$ cat config.mk
export PLATFORM = ihp-sg13g2
export DESIGN_NAME = jtpang_objdma_flat
export DESIGN_NICKNAME = d
export VERILOG_FILES = /design/src/rtl/jtpang_objdma_if.sv /design/src/rtl/jtpang_objdma.sv /design/src/flat_wrapper.sv
export SDC_FILE = /design/constraint.sdc
export NUM_CORES = 1
export LEC_CHECK = 0
export ABC_AREA = 1
export BUFFER_PORTS_ARGS = -buffer_cell sg13g2_buf_2
export CORE_MARGIN = 30
export CORE_UTILIZATION = 57
export CTS_BUF_LIST = sg13g2_buf_4
export DETAILED_ROUTE_END_ITERATION = 16
export HOLD_SLACK_MARGIN = 0.05
export PLACE_DENSITY_LB_ADDON = 0.15
export SLEW_MARGIN = 40
export SYNTH_ARGS = -nofsm -noshare
export SYNTH_HDL_FRONTEND = slang
export SYNTH_SLANG_ARGS = --single-unit
$ cat constraint.sdc
create_clock -name clk -period 1.45 [get_ports clk]
set_input_delay 0.0725 -clock clk [delete_from_list [all_inputs] [get_ports clk]]
set_output_delay 0.0725 -clock clk [all_outputs]
set_load 0.02 [all_outputs]
$ cat src/rtl/jtpang_objdma_if.sv
// Bus/handshake bundle between the object-RAM DMA engine and the rest of the
// Pang main board: CPU-side trigger, Z80 bus request/acknowledge, video RAM
// read port and object RAM write port.
interface jtpang_objdma_if #(
    parameter int AW = 9
);
    logic          dma_go;
    logic          busak_n;
    logic          busrq_n;
    logic          dma_sel;
    logic [11:0]   src_addr;
    logic [7:0]    src_din;
    logic [AW-1:0] obj_addr;
    logic [7:0]    obj_din;
    logic          obj_we;
    logic          busy;
    logic          done;

    // DMA engine side
    modport master (
        input  dma_go,
        input  busak_n,
        input  src_din,
        output busrq_n,
        output dma_sel,
        output src_addr,
        output obj_addr,
        output obj_din,
        output obj_we,
        output busy,
        output done
    );

    // Board side: CPU decoder, Z80 bus arbiter and RAMs
    modport slave (
        output dma_go,
        output busak_n,
        output src_din,
        input  busrq_n,
        input  dma_sel,
        input  src_addr,
        input  obj_addr,
        input  obj_din,
        input  obj_we,
        input  busy,
        input  done
    );
endinterface

$ cat src/rtl/jtpang_objdma.sv
// Object-RAM DMA engine for the Pang main board.
// On a rising edge of dma_go it requests the Z80 bus, copies 2^AW bytes of
// video RAM (starting at SRC_BASE, wrapping at 4 KB) into the object RAM,
// releases the bus and pulses done. Sprites are therefore drawn from a stable
// snapshot rather than from RAM the CPU may be rewriting.
module jtpang_objdma #(
    parameter int          AW       = 9,
    parameter logic [11:0] SRC_BASE = 12'h000
) (
    input  logic              rst_n,
    input  logic              clk,
    input  logic              cen,
    jtpang_objdma_if.master   bus
);

    // FSM encoding
    localparam logic [1:0] ST_IDLE = 2'd0;
    localparam logic [1:0] ST_REQ  = 2'd1;
    localparam logic [1:0] ST_COPY = 2'd2;
    localparam logic [1:0] ST_REL  = 2'd3;

    // Source address for the byte after index idx, modulo 4 KB.
    function automatic logic [11:0] f_src_next(input logic [AW-1:0] idx);
        logic [11:0] w_idx;
        w_idx = 12'(idx);
        return SRC_BASE + w_idx + 12'd1;
    endfunction

    // State and datapath registers
    logic [1:0]    r_state;
    logic          r_go_d;
    logic          r_pending;
    logic [AW-1:0] r_cnt;
    logic          r_busrq_n;
    logic          r_dma_sel;
    logic [11:0]   r_src_addr;
    logic [AW-1:0] r_obj_addr;
    logic [7:0]    r_obj_din;
    logic          r_obj_we;
    logic          r_busy;
    logic          r_done;

    // Combinational helpers
    logic          w_go_rise;
    logic          w_consume;
    logic          w_granted;
    logic [AW:0]   w_cnt_inc;
    logic          w_last_byte;
    logic [11:0]   w_src_next;

    // Edge detect, request consumption and counter arithmetic.
    always_comb begin
        w_go_rise   = 1'b0;
        w_consume   = 1'b0;
        w_granted   = 1'b0;
        w_cnt_inc   = {(AW+1){1'b0}};
        w_last_byte = 1'b0;
        w_src_next  = 12'd0;

        w_go_rise   = bus.dma_go & ~r_go_d;
        w_granted   = ~bus.busak_n;
        w_cnt_inc   = {1'b0, r_cnt} + {{AW{1'b0}}, 1'b1};
        // Carry out of the AW-bit counter marks the final byte of the window.
        w_last_byte = w_cnt_inc[AW];
        w_src_next  = f_src_next(r_cnt);

        if (cen && (r_state == ST_IDLE) && r_pending) begin
            w_consume = 1'b1;
        end else begin
            w_consume = 1'b0;
        end
    end

    // Sample dma_go every clk so short pulses between cen ticks are not missed.
    always_ff @(posedge clk or negedge rst_n) begin
        if (!rst_n) begin
            r_go_d <= 1'b0;
        end else begin
            r_go_d <= bus.dma_go;
        end
    end

    // One-deep request latch: a new edge wins over a same-cycle consume so that
    // a request arriving exactly as the previous one is accepted is not lost.
    always_ff @(posedge clk or negedge rst_n) begin
        if (!rst_n) begin
            r_pending <= 1'b0;
        end else if (w_go_rise) begin
            r_pending <= 1'b1;
        end else if (w_consume) begin
            r_pending <= 1'b0;
        end
    end

    // Transfer FSM and copy datapath; obj_we and done are single-clk pulses.
    always_ff @(posedge clk or negedge rst_n) begin
        if (!rst_n) begin
            r_state    <= ST_IDLE;
            r_cnt      <= {AW{1'b0}};
            r_busrq_n  <= 1'b1;
            r_dma_sel  <= 1'b0;
            r_src_addr <= SRC_BASE;
            r_obj_addr <= {AW{1'b0}};
            r_obj_din  <= 8'h00;
            r_obj_we   <= 1'b0;
            r_busy     <= 1'b0;
            r_done     <= 1'b0;
        end else begin
            r_obj_we <= 1'b0;
            r_done   <= 1'b0;
            if (cen) begin
                case (r_state)
                    ST_IDLE: begin
                        if (r_pending) begin
                            r_state   <= ST_REQ;
                            r_busrq_n <= 1'b0;
                            r_busy    <= 1'b1;
                        end
                    end
                    ST_REQ: begin
                        // Present the first source address on grant so the
                        // read data is ready at the next cen.
                        if (w_granted) begin
                            r_state    <= ST_COPY;
                            r_dma_sel  <= 1'b1;
                            r_cnt      <= {AW{1'b0}};
                            r_src_addr <= SRC_BASE;
                        end
                    end
                    ST_COPY: begin
                        // Without grant everything holds, so the byte at the
                        // held src_addr is simply re-read on resume.
                        if (w_granted) begin
                            r_obj_din  <= bus.src_din;
                            r_obj_addr <= r_cnt;
                            r_obj_we   <= 1'b1;
                            r_cnt      <= w_cnt_inc[AW-1:0];
                            r_src_addr <= w_src_next;
                            if (w_last_byte) begin
                                r_state   <= ST_REL;
                                r_busrq_n <= 1'b1;
                                r_dma_sel <= 1'b0;
                            end
                        end
                    end
                    ST_REL: begin
                        // Wait for the CPU to take the bus back before done.
                        if (bus.busak_n) begin
                            r_state <= ST_IDLE;
                            r_busy  <= 1'b0;
                            r_done  <= 1'b1;
                        end
                    end
                    default: begin
                        r_state   <= ST_IDLE;
                        r_busrq_n <= 1'b1;
                        r_dma_sel <= 1'b0;
                        r_busy    <= 1'b0;
                    end
                endcase
            end
        end
    end

    assign bus.busrq_n  = r_busrq_n;
    assign bus.dma_sel  = r_dma_sel;
    assign bus.src_addr = r_src_addr;
    assign bus.obj_addr = r_obj_addr;
    assign bus.obj_din  = r_obj_din;
    assign bus.obj_we   = r_obj_we;
    assign bus.busy     = r_busy;
    assign bus.done     = r_done;

endmodule

$ cat src/flat_wrapper.sv
// flat-port wrapper written by rule: the top's interface ports become plain ports
module jtpang_objdma_flat 
#(
    parameter int          AW       = 9,
    parameter logic [11:0] SRC_BASE = 12'h000
)
  (rst_n, clk, cen, bus_dma_go, bus_busak_n, bus_src_din, bus_busrq_n, bus_dma_sel, bus_src_addr, bus_obj_addr, bus_obj_din, bus_obj_we, bus_busy, bus_done);
  jtpang_objdma_if #(.AW(AW)) bus_i ();
  input  logic rst_n;
  input  logic clk;
  input  logic cen;
  input wire logic [$bits(bus_i.dma_go)-1:0] bus_dma_go;
  input wire logic [$bits(bus_i.busak_n)-1:0] bus_busak_n;
  input wire logic [$bits(bus_i.src_din)-1:0] bus_src_din;
  output wire logic [$bits(bus_i.busrq_n)-1:0] bus_busrq_n;
  output wire logic [$bits(bus_i.dma_sel)-1:0] bus_dma_sel;
  output wire logic [$bits(bus_i.src_addr)-1:0] bus_src_addr;
  output wire logic [$bits(bus_i.obj_addr)-1:0] bus_obj_addr;
  output wire logic [$bits(bus_i.obj_din)-1:0] bus_obj_din;
  output wire logic [$bits(bus_i.obj_we)-1:0] bus_obj_we;
  output wire logic [$bits(bus_i.busy)-1:0] bus_busy;
  output wire logic [$bits(bus_i.done)-1:0] bus_done;
  assign bus_i.dma_go = bus_dma_go;
  assign bus_i.busak_n = bus_busak_n;
  assign bus_i.src_din = bus_src_din;
  assign bus_busrq_n = bus_i.busrq_n;
  assign bus_dma_sel = bus_i.dma_sel;
  assign bus_src_addr = bus_i.src_addr;
  assign bus_obj_addr = bus_i.obj_addr;
  assign bus_obj_din = bus_i.obj_din;
  assign bus_obj_we = bus_i.obj_we;
  assign bus_busy = bus_i.busy;
  assign bus_done = bus_i.done;
  jtpang_objdma #(.AW(AW), .SRC_BASE(SRC_BASE)) u_core (.rst_n(rst_n), .clk(clk), .cen(cen), .bus(bus_i));
endmodule
== Word-level counts from Yosys, hierarchy flattened ==
Cells that the tools add are included.
Word-level totals
  ROM bits: 0
  logic and storage cells: 70
  bits of input ports: 13
  bits in latches: 0
  bits in registers: 47
  memories kept: 0
  output and inout port bits: 34
  bits in writable memories: 0
Operators by class
  shifts and indexed selects: 0
  reduce and logical (&&, ||, !) cells: 13
  multiply operators: 0
  div/mod/pow operators: 0
  equality and inequality tests: 8
  order comparisons: 0
  multiplexer cells: 32
  add/subtract/negate cells: 2
  bitwise logic cells: 3
Operators by type and width (number)
  $mux 12: 2
  $pmux 12 s2: 1
  $add 9x1->10 const B: 2
  $mux 9: 2
  $pmux 9 s2: 1
  $mux 1: 17
  $mux 2: 5
  $reduce_and 5->1: 2
  $pmux 2 s4: 1
  $reduce_and 4->1: 2
  $reduce_bool 2->1: 4
  $ne 2x2->1 const B: 3
  $pmux 1 s2: 3
  $reduce_and 6->1: 1
  $eq 2x2->1 const B: 2
  $ne 2x1->1 const B: 2
  $reduce_and 3->1: 1
  $eq 2x1->1 const B: 1
  $logic_and 1x1->1: 2
  $logic_not 2->1: 1
  $not 1->1: 2
  $and 1x1->1: 1

== Logic depth before layout (Yosys ltp) ==
Gate-level depths: netlist of the first run.
  depth after elaboration: 6
  gate-level depth with buffers: 7

== Least setup slack after synthesis of the first run ==
No wires, ideal clock.
  path type: flip-flop to flip-flop
  from: reg u_core.r_cnt[0]
  to: reg u_core.r_cnt[5]
  period minus slack after synthesis: 0.915 ns
  arrival: 0.796 ns
  path slack: 0.535 ns
  stages on the path, launching flop included: 7
  path buffers: 0
  required time: 1.331 ns
  cells stage by stage: dfrbpq_1 > nand2_1 > inv_1 > nand3_1 > nor3_2 > nor2_1 > nor2_2
On the way
  word-level cells in the longest chain between the ends: 3
Ends and longest elaborated chain
  from (decl): line jtpang_objdma.sv:33  | logic [AW-1:0] r_cnt;
  from (signal assigned): line jtpang_objdma.sv:99  | r_cnt <= {AW{1'b0}};
  from (signal assigned): line jtpang_objdma.sv:126  | r_cnt <= {AW{1'b0}};
  from (signal assigned): line jtpang_objdma.sv:137  | r_cnt <= w_cnt_inc[AW-1:0];
  $add 9x1->10: line jtpang_objdma.sv:62  | w_cnt_inc = {1'b0, r_cnt} + {{AW{1'b0}}, 1'b1};
  $mux 9: line jtpang_objdma.sv:133  | if (w_granted) begin
  $pmux 9 s2: line jtpang_objdma.sv:112  | case (r_state)
No other way between the ends. The select of a mux whose other input is x is not followed.
A chain may end at the register's enable or synchronous reset.

== Worst setup path after layout of the first run ==
  from: in cen
  to: reg u_core.r_obj_addr[7], in the netlist u_core.bus.obj_addr[7]
On the way
  word-level cells in the longest chain between the ends: 1
Ends and longest elaborated chain
  from (decl): line flat_wrapper.sv:11  | input logic cen;
  $reduce_and 3->1 (no source line)
  to (signal assigned): line jtpang_objdma.sv:103  | r_obj_addr <= {AW{1'b0}};
  to (signal assigned): line jtpang_objdma.sv:135  | r_obj_addr <= r_cnt;
  to (decl): line jtpang_objdma.sv:37  | logic [AW-1:0] r_obj_addr;
No other way between the ends.

==> flow_summary.json, run 1 <==
{
  "status": "completed",
  "vias": 1173,
  "fin_nets": 228,
  "timing.final.crit_share_pct": 81.5,
  "clock_skew_ns": 0.00443,
  "timing.hold.ws_ns": 0.0970,
  "drive_gt1_share_pct": 30.9,
  "slew_headroom_pct": 90.9,
  "cp_slowest_cell": "dlygate4sd3_1",
  "synth_top_area_share_pct": 62.5,
  "synthFlopType": "dfrbpq_1",
  "drtPass1Iterations": 4,
  "fill_cells": 209,
  "die_w_um": 130,
  "n_tap_cell": 0,
  "drv_fanout": 0,
  "ys_ff_latch": 36,
  "totalWireLength_um": 5830,
  "path_clk_slew_ns": 0.04,
  "h-tree-depth": 3,
  "intPower_mw": 2.32,
  "clock_path_buffers": 2,
  "critPathKind": "input pin to flip-flop",
  "antenna_found_initial": 0,
  "path_common_cell": "buf_1",
  "grt_max_degree": 9,
  "r2r-start": "u_core.r_state[1]$_DFFE_PN0P_",
  "cts_made_buffers": 9,
  "stdcell_count": 217,
  "synth_seq_area_share_pct": 62.5,
  "syn_inst": 143,
  "crit_path_start_kind": "input pin",
  "top_layer": "Metal4",
  "crit_start": "cen",
  "fmax_mhz": 846,
  "grt_pass1_wl_um": 8880,
  "final-setup-viol-count": 0,
  "hold_buffers": 10,
  "dp.cells": 193,
  "num_io_pins": 47,
  "postCtsSetupBuffers": 0,
  "wl_metal2_um": 3110,
  "swShare_pct": 25.4,
  "cellPowerDensity_mw_per_mm2": 867,
  "drv_cap": 0,
  "area_delta_synth_final_pct": 26.9,
  "drt_iter0_markers": 59,
  "syn-cell-area_mm2": 0.00282,
  "dp_hpwl_um": 4640,
  "antenna_cells": 0,
  "routedWlPerCell_um": 26.8,
  "die-height_um": 130,
  "endpoint_kind": "flip-flop",
  "slew_viol_final": 0,
  "ys_types": 21,
  "core_area_mm2": 0.00477,
  "worst_pin_slew_ns": 0.227,
  "switchingPower_mw": 0.790,
  "rsz0062_at_grt": "no",
  "cts_tree": "built",
  "metal3WireLength_um": 2590,
  "drc": 0,
  "place_congestion": 0.530,
  "p_seq_share_pct": 60.1,
  "min_path_type": "input pin to asynchronous set/reset pin",
  "cp_slowest_stage_delay_ns": 0.35,
  "crit_fanout": 7,
  "synth_area_leaders": "dfrbpq_1, mux2_1, nand2_1",
  "drtAntennaViolNets": 0,
  "vias_per_cell": 5.41,
  "yosys_warnings": 1,
  "io_buffers": 44,
  "clk_latency_ns": 0.22,
  "grt_use_total_pct": 4.84,
  "ir_drop_v": 0.00931,
  "numClockSinks": 36,
  "hold_viol_final": 0,
  "tns_ns": 0,
  "wl_metal4_um": 121,
  "rows": 18,
  "cts-root-buf": "buf_4",
  "ctsResizeCount": 0,
  "synth_top_area_cell": "dfrbpq_1",
  "combPwrFrac_pct": 25.2,
  "grt_pass1_vias": 1231,
  "syn_avg_cell_area_um2": 19.7,
  "power_leakage_nw": 98.6,
  "overflow": 0,
  "fin_crit_ns": 1.18,
  "cp_cell_sequence": "dlygate4sd3_1, buf_2, inv_2, nor2_1, nand2_2, buf_1, buf_1, o21ai_1",
  "critPathArrivalTime_ns": 1.27,
  "required_ns": 1.54,
  "start_util_pct": 59.2,
  "finalPower_mw": 3.11,
  "clkPwrFrac_pct": 14.8,
  "die_area_mm2": 0.0170
}
[power by group through the flow]
stage | registers [mW] | clock network [mW] | logic, mW
finish | 1.87 | 0.459 | 0.781
global route | 1.89 | 0.507 | 0.858
CTS | 1.87 | 0.468 | 0.796
detailed placement | 1.89 | 0 | 0.772
global placement | 1.87 | 0 | 0.752
floorplan | 1.99 | 0 | 0.334
[cells by family after synthesis]
| logic type | Yosys count | share of synthesized area, % |
|---|---|---|
| mux | 14 | 9.00 |
| simple gates | 62 | 19.4 |
| buf+inv | 17 | 4.18 |
| compound gates | 12 | 4.12 |
| xor+xnor | 1 | 0.514 |
| other cells | 1 | 0.257 |
| flops | 36 | 62.5 |
[critical path: cells and delay by family]
kind | cells | cell delay, ns
buf+inv | 5 | 0.79
simple gates | 2 | 0.31
compound gates | 1 | 0.11
[path summary, 6_finish.rpt]
check                           depth (start not counted)                                 end  slack, ns
worst min register to register                          2      u_core.bus.dma_sel$_DFFE_PN0P_       0.29
worst max register to register                          6  u_core.bus.obj_addr[7]$_DFFE_PN0P_       0.34
min in group clk                                        4       u_core.r_state[1]$_DFFE_PN0P_       0.16
max in group asynchronous                               2       u_core.r_state[0]$_DFFE_PN0P_       1.06
worst min-delay path                                    1  u_core.bus.obj_addr[4]$_DFFE_PN0P_        0.1
worst max-delay path                                    8  u_core.bus.obj_addr[7]$_DFFE_PN0P_       0.27
[state kept, by name, summed over array words and instances, names as in the netlist, 2 cells and up]
register and flops:
u_core.bus.obj_addr 9, u_core.bus.obj_din 8, u_core.bus.src_addr 2, u_core.r_cnt 8, u_core.r_state 2
[per-stage QoR]
step / cell area (um^2) / setup WS, ns / util [%]
6_report: 3580 / 0.268 / 75.1
5_1_grt: 3580 / 0.179 / 75.1
2_1_floorplan: 2830 / 0.535 / -
3_3_place_gp: 3250 / 0.431 / 68.2
3_5_place_dp: 3250 / 0.362 / 68.2
4_1_cts: 3570 / 0.263 / 74.8
[cell type report]
type	count	area (um^2)	area share, %
flip-flops and latches	36	1760	49.2
multi-input cells	89	933	26.0
repair buffers	64	644	18.0
clock buffers	9	131	3.65
inverters	13	74.4	2.08
clock inverters	4	21.8	0.608
tie cells	2	14.5	0.405
[cell usage in the layout, fill, tap and decap left out]
cell,instances
o21ai_1,4
a21o_1,2
mux2_1,14
buf_1,9
dfrbpq_1,36
inv_2,2
nor2_2,5
nor2_1,12
nor3_1,9
a21oi_1,6
nor3_2,3
nor2b_1,3
tielo,2
nand3_1,5
nand2b_1,2
nand2_1,19
xor2_1,1
buf_2,44
dlygate4sd3_1,11
nand2_2,3
nand2b_2,1
buf_4,9
inv_1,15
[cells in the mapped netlist (all sizes together) (2+ instances only)]
library cell and instances:
a21oi 6, nor2 17, o21ai 4, nand2b 3
a21o 2, nor2b 3, nand2 22, inv 13
mux2 14, nor3 12, dfrbpq 36, nand3 5
buf 4
[layer usage]
layer	up-vias	track usage (%)
Metal5	-	0
Metal4	0	0
Metal3	28	7.56
Metal2	508	12.3
Metal1	637	-
Power figures use the tool's default switching activity.
==> run 2, diff against run 1 <==
--- a/config.mk
+++ b/config.mk
@@ -5,10 +5,10 @@
 export SDC_FILE = /design/constraint.sdc
 export NUM_CORES = 1
 export LEC_CHECK = 0
-export ABC_AREA = 1
+export ABC_AREA = 0
 export BUFFER_PORTS_ARGS = -buffer_cell sg13g2_buf_2
 export CORE_MARGIN = 30
-export CORE_UTILIZATION = 57
+export CORE_UTILIZATION = 48
 export CTS_BUF_LIST = sg13g2_buf_4
 export DETAILED_ROUTE_END_ITERATION = 16
 export HOLD_SLACK_MARGIN = 0.05
==> constraint.sdc (replaced) <==
create_clock -name clk -period 1.03 [get_ports clk]
set_input_delay 0.0515 -clock clk [delete_from_list [all_inputs] [get_ports clk]]
set_output_delay 0.0515 -clock clk [all_outputs]
set_load 0.02 [all_outputs]
==> flow_summary.json, run 2 <==
{
  "drtPass1Iterations": 3,
  "p_seq_share_pct": 58.4,
  "antenna_found_initial": 0,
  "final_cell_mix": "buf_2, dfrbpq_1, mux2_1, nor2_1, buf_1",
  "worst_pin_slew_ns": 0.289,
  "synth_top_area_cell": "dfrbpq_1",
  "routedWlPerCell_um": 26.7,
  "hold_viol_final": 0,
  "critPathArrivalTime_ns": 1.10,
  "swShare_pct": 25.5,
  "clock_skew_ns": 0.00293,
  "synth_seq_area_share_pct": 60.9,
  "slew_headroom_pct": 88.5,
  "power_leakage_nw": 158,
  "min_path_type": "input pin to asynchronous set/reset pin",
  "grt_pass1_wl_um": 8940,
  "grt_pass1_vias": 1296,
  "final-setup-viol-count": 0,
  "timing.final.crit_share_pct": 96.5,
  "crit_fanout": 4,
  "synthFlopType": "dfrbpq_1",
  "synth_area_leaders": "dfrbpq_1, mux2_1, nor2_1",
  "drv_cap": 0,
  "slew_viol_final": 0,
  "switchingPower_mw": 1.14,
  "overflow": 0,
  "path_clk_slew_ns": 0.04,
  "io_buffers": 44,
  "numClockSinks": 36,
  "required_ns": 1.13,
  "synth_top_area_share_pct": 60.9,
  "clk_latency_ns": 0.22,
  "grt_max_degree": 9,
  "cp_slowest_cell": "dfrbpq_1",
  "dp_hpwl_um": 4540,
  "syn_inst": 137,
  "rows": 20,
  "totalWireLength_um": 5880,
  "ys_types": 26,
  "vias_per_cell": 5.58,
  "fill_cells": 288,
  "syn-cell-area_mm2": 0.00290,
  "synth_commonest_cells": "dfrbpq_1, mux2_1, nor2_1, o21ai_1",
  "wl_metal2_um": 3050,
  "ir_drop_v": 0.0142,
  "synth.most_common_cell": "dfrbpq_1",
  "area_delta_synth_final_pct": 28.8,
  "cts_tree": "built",
  "fmax_mhz": 1010,
  "cp_slowest_stage_delay_ns": 0.21,
  "crit_path_start_kind": "flip-flop",
  "yosys_warnings": 1,
  "syn_avg_cell_area_um2": 21.2,
  "timing.hold.ws_ns": 0.0620,
  "cp_top_family": "simple AND/OR/NAND/NOR gates",
  "cellPowerDensity_mw_per_mm2": 1200,
  "clock_path_buffers": 2,
  "die_area_mm2": 0.0190,
  "wl_metal4_um": 52,
  "grt_use_total_pct": 4.30,
  "vias": 1228,
  "status": "completed",
  "combPwrFrac_pct": 27.1,
  "h-tree-depth": 3,
  "regArea_mm2": 0.00176,
  "start_util_pct": 49.6,
  "die-height_um": 138,
  "clkPwrFrac_pct": 14.5,
  "core_area_mm2": 0.00584,
  "ys_ff_latch": 36,
  "multi_input_area_um2": 983,
  "drt_iter0_markers": 86,
  "cts-root-buf": "buf_4",
  "final_common_cell": "buf_2",
  "antenna_cells": 0,
  "final_core_util_pct": 63.9,
  "place_area_mm2": 0.00336,
  "rsz0062_at_grt": "yes",
  "finalPower_mw": 4.47,
  "drv_fanout": 0,
  "critPathKind": "flip-flop to flip-flop",
  "largest_reg_flops": 9,
  "fin_crit_ns": 0.994,
  "endpoint_kind": "flip-flop",
  "n_tap_cell": 0,
  "fin_area_mm2": 0.00373,
  "num_io_pins": 47,
  "timing.critical_path.buf_inv": 1,
  "metal3WireLength_um": 2780,
  "drc": 0,
  "cts_made_buffers": 9,
  "place_congestion": 0.525,
  "fin_nets": 231,
  "cp_cell_sequence": "xnor2_1, nor3_2, buf_2, nand2_1, mux2_1",
  "die_w_um": 138,
  "intPower_mw": 3.33,
  "drtAntennaViolNets": 0,
  "drive_gt1_share_pct": 26.8
}
[run 2: changes by cell type after synthesis, moves of 5 or more]
cell and change:
o21ai_1 +7, inv_1 -6, nand2_1 -11, nor3_1 -7, nor2_2 -5
[run 2: timing repair]
action / CTS / global route
gates resized for setup: 0 / 1
hold buffers: 12 / 0
setup buffers: 0 / 1
setup endpoints to repair: 0 / 2
endpoints found under the hold margin: 13 / 0
[run 2: worst paths after layout]
kind	startpoint	cells after the start	slack (ns)	endpoint
setup / recovery	u_core.r_state[1]$_DFFE_PN0P_	5	0.04	u_core.r_cnt[3]$_DFFE_PN0P_
hold / removal	rst_n	1	0.06	u_core.r_cnt[3]$_DFFE_PN0P_
setup reg to reg	u_core.r_state[1]$_DFFE_PN0P_	5	0.04	u_core.r_cnt[3]$_DFFE_PN0P_
hold reg to reg	u_core.r_go_d$_DFF_PN0_	1	0.26	u_core.r_pending$_DFFE_PN0P_
max in group asynchronous	rst_n	2	0.68	u_core.bus.obj_din[0]$_DFFE_PN0P_
min in group clk	bus_busak_n	3	0.09	u_core.r_state[0]$_DFFE_PN0P_
[run 2: kinds of logic after synthesis]
| family | share of synthesized area [%] |
|---|---|
| flip-flops | 60.9 |
| buffers and inverters | 5.32 |
| AND/OR/NAND/NOR | 13.0 |
| XOR/XNOR | 2.00 |
| AO/OA/AOI/OAI | 7.26 |
| multiplexers | 11.3 |
| other | 0.250 |
[run 2: power by group through the flow]
stage | sequential [mW] | combinational, mW | clock (mW)
5_1_grt | 2.65 | 1.33 | 0.717
2_1_floorplan | 2.84 | 0.566 | 0
6_report | 2.61 | 1.21 | 0.647
3_3_place_gp | 2.62 | 1.17 | 0
3_5_place_dp | 2.64 | 1.20 | 0
4_1_cts | 2.62 | 1.23 | 0.662
[run 2: final cells by class]
type | count | area share [%]
clock inverters | 4 | 0.583
flip-flops and latches | 36 | 47.3
tie cells | 2 | 0.389
inverters | 5 | 0.729
multi-input cells | 88 | 26.3
repair buffers | 76 | 21.2
clock buffers | 9 | 3.50
[run 2: through the flow]
stage	instances	TNS, ns	worst slack [ns]
after global placement	194	0	0.0961
final	220	0	0.0357
after floorplan	138	0	0.0614
after CTS	219	0	0.0506
after global routing	220	-0.0330	-0.0330
after detailed placement	194	0	0.0476
[run 2: layer usage]
metal | GRT usage (%) | part of all wire [%] | vias up
Metal5 | 0 | 0 | -
Metal4 | 0 | 0.88 | 0
Metal3 | 7.26 | 47 | 14
Metal2 | 10.2 | 52 | 553
Metal1 | - | - | 661
